$ cat config.mk
export PLATFORM = ihp-sg13g2
export DESIGN_NAME = data_memory_ctrl
export DESIGN_NICKNAME = d
export VERILOG_FILES = /design/src/rtl/mem_pkg.sv /design/src/rtl/word_ram.sv /design/src/rtl/data_memory_ctrl.sv
export SDC_FILE = /design/constraint.sdc
export NUM_CORES = 2
export LEC_CHECK = 0
export BUFFER_PORTS_ARGS = -buffer_cell sg13g2_buf_2
export CELL_PAD_IN_SITES_DETAIL_PLACEMENT = 0
export CELL_PAD_IN_SITES_GLOBAL_PLACEMENT = 1
export CORE_UTILIZATION = 54
export DETAILED_ROUTE_END_ITERATION = 10
export GPL_ROUTABILITY_DRIVEN = 0
export HOLD_SLACK_MARGIN = 0.05
export PLACE_DENSITY = 0.86
export SYNTH_ARGS = -nofsm -noshare
export SYNTH_HDL_FRONTEND = slang
export SYNTH_HIERARCHICAL = 1
export SYNTH_SLANG_ARGS = --single-unit
$ cat constraint.sdc
create_clock -name clk -period 2 [get_ports clk]
set_input_delay 0.1 -clock clk [delete_from_list [all_inputs] [get_ports clk]]
set_output_delay 0.1 -clock clk [all_outputs]
set_load 0.02 [all_outputs]
$ cat src/rtl/mem_pkg.sv
// Shared types for the data memory controller: FSM states and byte-lane names.
package mem_pkg;

  // Controller states. IDLE and RESP both accept a new request; BUSY does not.
  typedef enum logic [1:0] {
    IDLE = 2'd0,
    BUSY = 2'd1,
    RESP = 2'd2
  } state_e;

  // Little-endian byte lanes within a word, selected by address bits [1:0].
  // LANE_0 is bits [7:0], LANE_3 is bits [31:24].
  typedef enum logic [1:0] {
    LANE_0 = 2'd0,
    LANE_1 = 2'd1,
    LANE_2 = 2'd2,
    LANE_3 = 2'd3
  } lane_e;

  // Width of one byte lane.
  localparam int BYTE_W = 8;

endpackage

$ cat src/rtl/word_ram.sv
// Word-organised storage array with per-byte write enables.
// Synchronous write, combinational read on a single shared address.
// The array has no reset: contents are undefined until written.
module word_ram
  import mem_pkg::*;
#(
  parameter int DATA_WIDTH  = 32,
  parameter int DEPTH_WORDS = 64
) (
  input  logic                           clk,
  input  logic                           we,
  input  logic [DATA_WIDTH/8-1:0]        be,
  input  logic [$clog2(DEPTH_WORDS)-1:0] addr,
  input  logic [DATA_WIDTH-1:0]          wdata,
  output logic [DATA_WIDTH-1:0]          rdata
);

  localparam int NB = DATA_WIDTH / BYTE_W;

  logic [DATA_WIDTH-1:0] mem [DEPTH_WORDS];

  // Write only the byte lanes whose enable is set; other lanes keep their value.
  always_ff @(posedge clk) begin
    if (we) begin
      for (int i = 0; i < NB; i++) begin
        if (be[i]) begin
          mem[addr][i*BYTE_W +: BYTE_W] <= wdata[i*BYTE_W +: BYTE_W];
        end
      end
    end
  end

  assign rdata = mem[addr];

endmodule

$ cat src/rtl/data_memory_ctrl.sv
// Byte-addressed data memory with a valid/ready request channel and a fixed
// response latency. Serves word and byte loads/stores and flags misaligned
// word accesses and addresses beyond the end of the array.
//
// Handshake: a request transfers on a rising edge where req_valid && req_ready.
// The requester holds all req_* fields stable until that edge; req_valid while
// req_ready is low is ignored. resp_valid is a single-cycle pulse with no
// backpressure; resp_rdata/resp_error are meaningful only while it is high.
module data_memory_ctrl
  import mem_pkg::*;
#(
  parameter int DATA_WIDTH  = 32,
  parameter int ADDR_WIDTH  = 32,
  parameter int DEPTH_WORDS = 64,
  parameter int LATENCY     = 2
) (
  input  logic                  clk,
  input  logic                  reset,
  input  logic                  req_valid,
  output logic                  req_ready,
  input  logic                  req_write,
  input  logic                  req_byte,
  input  logic [ADDR_WIDTH-1:0] req_addr,
  input  logic [DATA_WIDTH-1:0] req_wdata,
  output logic                  resp_valid,
  output logic [DATA_WIDTH-1:0] resp_rdata,
  output logic                  resp_error,
  output logic [1:0]            state_dbg
);

  localparam int IDX_W = $clog2(DEPTH_WORDS);
  localparam int NB    = DATA_WIDTH / BYTE_W;
  // Counter must hold LATENCY-1; keep it at least one bit wide for LATENCY=1.
  localparam int CNT_W = (LATENCY > 1) ? $clog2(LATENCY) : 1;
  localparam logic [CNT_W-1:0] CNT_LOAD = CNT_W'(LATENCY - 1);
  // One extra bit so the first illegal byte address is representable.
  localparam logic [ADDR_WIDTH:0] ADDR_LIMIT = (ADDR_WIDTH + 1)'(DEPTH_WORDS * 4);

  state_e           state;
  state_e           state_d;
  logic [CNT_W-1:0] count;
  logic [CNT_W-1:0] count_d;
  logic             accept;
  logic             access;

  logic                  write_q;
  logic                  byte_q;
  logic [ADDR_WIDTH-1:0] addr_q;
  logic [DATA_WIDTH-1:0] wdata_q;

  lane_e                 lane;
  logic                  out_of_range;
  logic                  misaligned;
  logic                  err;
  logic                  ram_we;
  logic [NB-1:0]         ram_be;
  logic [DATA_WIDTH-1:0] ram_wdata;
  logic [DATA_WIDTH-1:0] ram_rdata;
  logic [BYTE_W-1:0]     byte_val;
  logic [DATA_WIDTH-1:0] access_rdata;

  assign req_ready = (state != BUSY);
  assign accept    = req_valid && req_ready;
  // The array is touched on the last BUSY edge, LATENCY edges after acceptance.
  assign access    = (state == BUSY) && (count == '0);
  assign state_dbg = state;

  // State and latency counter register.
  always_ff @(posedge clk or negedge reset) begin
    if (!reset) begin
      state <= IDLE;
      count <= '0;
    end else begin
      state <= state_d;
      count <= count_d;
    end
  end

  // Next-state logic: count down in BUSY, allow back-to-back acceptance from RESP.
  always_comb begin
    state_d = state;
    count_d = count;
    case (state)
      IDLE: begin
        if (accept) begin
          state_d = BUSY;
          count_d = CNT_LOAD;
        end
      end
      BUSY: begin
        if (count == '0) begin
          state_d = RESP;
        end else begin
          count_d = count - 1'b1;
        end
      end
      RESP: begin
        if (accept) begin
          state_d = BUSY;
          count_d = CNT_LOAD;
        end else begin
          state_d = IDLE;
        end
      end
      default: begin
        state_d = IDLE;
      end
    endcase
  end

  // Capture the request on acceptance so the requester is free afterwards.
  always_ff @(posedge clk or negedge reset) begin
    if (!reset) begin
      write_q <= 1'b0;
      byte_q  <= 1'b0;
      addr_q  <= '0;
      wdata_q <= '0;
    end else if (accept) begin
      write_q <= req_write;
      byte_q  <= req_byte;
      addr_q  <= req_addr;
      wdata_q <= req_wdata;
    end
  end

  // Address checks, write lane steering and load data extraction.
  always_comb begin
    lane         = lane_e'(addr_q[1:0]);
    out_of_range = ({1'b0, addr_q} >= ADDR_LIMIT);
    misaligned   = !byte_q && (lane != LANE_0);
    err          = out_of_range || misaligned;

    ram_we       = access && write_q && !err;
    ram_be       = byte_q ? ({{(NB-1){1'b0}}, 1'b1} << addr_q[1:0]) : {NB{1'b1}};
    // Replicating the byte to every lane lets the enable alone pick the target.
    ram_wdata    = byte_q ? {NB{wdata_q[BYTE_W-1:0]}} : wdata_q;

    byte_val     = BYTE_W'(ram_rdata >> {addr_q[1:0], 3'b000});

    access_rdata = '0;
    if (!err && !write_q) begin
      access_rdata = byte_q ? DATA_WIDTH'(byte_val) : ram_rdata;
    end
  end

  // Response registers: pulse valid on the access edge, hold data until the next access.
  always_ff @(posedge clk or negedge reset) begin
    if (!reset) begin
      resp_valid <= 1'b0;
      resp_rdata <= '0;
      resp_error <= 1'b0;
    end else begin
      resp_valid <= access;
      if (access) begin
        resp_rdata <= access_rdata;
        resp_error <= err;
      end
    end
  end

  word_ram #(
    .DATA_WIDTH  (DATA_WIDTH),
    .DEPTH_WORDS (DEPTH_WORDS)
  ) u_word_ram (
    .clk   (clk),
    .we    (ram_we),
    .be    (ram_be),
    .addr  (addr_q[IDX_W+1:2]),
    .wdata (ram_wdata),
    .rdata (ram_rdata)
  );

endmodule

==> results by group <==
Outcome
  – Status: finished, violations left
  – Failing checks: fanout limit, setup timing

Placement
  – Dpl hpwl: 348900 um
  – Worst slack, placed: -720.7 ps
  – I/O Buffers: 105

Critical path
  – CP startpoint kind: flip-flop
  – Critical Path Sink Type: flip-flop
  – CP Class: flip-flop to flip-flop
  – Critical path required time: around 2300 ps
  – Crit-path max FO: 5
  – Worst EP arrival: 2760 ps

Synthesis
  – Netlist cell types: 36
  – Share of the synthesized area in the top cell type: 0.5609
  – Mapped Cells: 7804
  – Area leader, netlist: dfrbpq_1
  – Seq/Total Area, Yosys: 0.5609
  – Count leader, synth: mux2_1
  – Synth top area cells: dfrbpq_1 (56%), mux2_1 (24%), buf_4 (2.8%)
  – Synth Flop Type: dfrbpq_1
  – Synthesized area: 187900 um^2
  – Synthesis-stage register bit count: about 2200
  – Ys Warns: 4
  – Post-Syn Area per Cell: 24.08 um^2
  – Synth cell count leaders: mux2_1 (2470), dfrbpq_1 (2151), a22oi_1 (408)

Die
  – Row count: roughly 160
  – # IOs: 106
  – Die ar.: just under 400000 um^2
  – Die H: ~620 um
  – Die W: 624.9 um
  – Tapcell count: 0
  – Starting Density: 0.5440
  – Total core area: 345400 um^2

Drt
  – Initial DRC Count: 5157
  – DR vias: 73740
  – Drt drc: 0
  – DRT antenna net count: 0
  – First-pass iteration count of the detailed router: 7
  – Final Routed Wirelength: 467100 um
  – Drt wl/cell: between 40 and 50 um
  – Via-to-Cell Ratio: 6.492

Clock tree
  – CTS Buf Count: 350
  – CTS tree: built
  – Clk buf depth: 4
  – Reg clk slew, reported paths: about 30 ps
  – Clock Sinks: 2151
  – Clock Tree Root: buf_16
  – H-tree levels: 6
  – Skew-Pair Late Insertion Delay: approximately 460 ps

Layout
  – Fillers: 14180
  – Synth-to-Final Area Change: 26.09%
  – Share of layout cells above drive strength 1: 0.1651
  – Nets: 11390

GRT
  – Largest net degree at the start of global routing: 17
  – GR Overflow Total: 0
  – Aggregate global-route resource usage: 0.1488
  – First-pass GRT wire length: 658200 um
  – Vias in the first global route: approximately 76000
  – Initial antenna violation count: 1

STA
  – Crit path time final: 2436 ps
  – Worst slew pin tran: 402.8 ps
  – Layout Skew: 19.25 ps
  – Fmax: 0.4105 GHz
  – Final hold vios: 0
  – Max-slew headroom: 0.8394
  – Endpoints failing setup: 26
  – Final Slew Violations: 0
  – RSZ-0062 raised after global routing: true
  – Final Cycle Share: 1.218
  – Worst setup margin: -436.3 ps
  – Max-fanout violation count: 1

Job
  – Number of max-cap violations: 0

Pwr
  – Switch Pwr: about 40 mW
  – Share of power burned in the clock network: 0.289
  – VDD IR max: 29.95 mV
  – Sequential power share: 0.409
  – Static leakage: 8898 nW
  – Logic gate share of total power: 0.302
  – Pwr Density: between 600 and 700 nW/um^2
  – Design Power: 146.2 mW
  – Int Pwr: roughly 110 mW
  – Sw frac: 0.2725

Min path
  – Hold Crit Class: primary input to flip-flop
-- path summary, 6_finish.rpt --
path | start | to | slack [ps] | cells after the start
max in group asynchronous | reset | resp_rdata[13] | 910 | 5
worst min register to register | resp_rdata[10] | resp_rdata[10] | 280 | 2
min in group asynchronous | reset | addr_q[17] | 490 | 3
worst min-delay path | req_wdata[1] | wdata_q[1] | 210 | 3
worst max register to register | addr_q[2] | resp_rdata[0] | -440 | 14
worst max-delay path | addr_q[2] | resp_rdata[0] | -440 | 14
-- worst max-delay path: stages (launching register included) --
cell and delay [ps]:
dfrbpq_2 220, buf_8 110, buf_16 80, buf_16 70, mux2_1 170, a221oi_1 170, a21oi_1 80, o21ai_1 260
and4_1 200, nand4_1 310, buf_4 170, mux2_2 150, mux2_1 130, a22oi_1 80, o21ai_1 70
-- metrics by stage --
stage | cell area, um^2 | cells | setup TNS (ps) | hold slack, ps | utilization
6_report | 236900 | 11360 | -5117 | 213.0 | 0.6860
5_1_grt | 236900 | 11360 | -14840 | 50.14 | 0.6860
4_1_cts | 234200 | 11290 | -4971 | 50.61 | 0.6781
3_3_place_gp | 214200 | 10800 | -38790 | 277.1 | 0.6202
3_5_place_dp | 214200 | 10810 | -51450 | 277.5 | 0.6203
2_1_floorplan | 202700 | 9851 | 0 | 197.0 | -
-- cells in the final DEF, fill, tap and decap left out, types with 70 or more instances in the layout --
master	netlist	routed
and2_1	81	70
nor2_2	12	141
buf_4	362	226
mux4_1	98	98
a22oi_1	408	408
buf_1	271	735
a221oi_1	197	197
buf_8	142	508
o21ai_1	353	353
buf_2	128	438
nand2b_1	116	116
buf_16	33	460
nand3_1	75	75
a21oi_1	197	187
tiehi	1	2048
dfrbpq_1	2151	2146
mux2_1	2470	2465
nor2_1	295	166
nand2_1	157	141
dlygate4sd3_1	0	74
-- logic make-up after synthesis --
logic type,synth area share
AO/OA/AOI/OAI,0.06744
buffers and inverters,0.07259
flip-flops,0.5609
multiplexers,0.2584
other,0.00003863
AND/OR/NAND/NOR,0.04062
-- cell type report --
type                    count  area (um^2)  area share
clock buffers             389        17650     0.07448
flip-flops and latches   2151       105400      0.4448
multi-input cells        4642        69540      0.2936
clock inverters             1        5.443  0.00002298
inverters                  74        459.0    0.001938
tie cells                2048        14860     0.06274
repair buffers           2052        29000      0.1224
diodes                      1        5.443  0.00002298
-- sequential cells by signal (all words and copies together) (netlist names) --
name and flops:
u_word_ram/mem 2048, addr_q 32, resp_rdata 32, wdata_q 32, state_dbg 2, byte_q 1, count 1, resp_error 1
resp_valid 1, write_q 1
-- power by group through the flow --
stage	clock [mW]	sequential, mW	combinational (mW)
2_1_floorplan	0	59.9	21.4
3_3_place_gp	0	60.1	39.6
3_5_place_dp	0	60.1	40.2
4_1_cts	42.0	59.7	41.6
5_1_grt	43.7	59.8	46.3
6_report	42.2	59.7	44.2
-- timing repair --
action / 4_1_cts / 5_1_grt
setup endpoints to repair: 665 / 1502
gates resized for setup: 154 / 340
setup buffers: 30 / 66
hold buffers: 69 / 5
pin swaps: 73 / 120
hold endpoints to repair: 100 / 5
-- routing by layer --
layer / vias up / global-route usage / wire [um]
Metal3: 2885 / 0.2396 / 204900
Metal4: 90 / 0.01369 / 30110
Metal2: 35710 / 0.3508 / 230900
Metal1: 35050 / - / -
Metal5: - / 0.0008668 / 1189
Power figures use the tool's default switching activity.
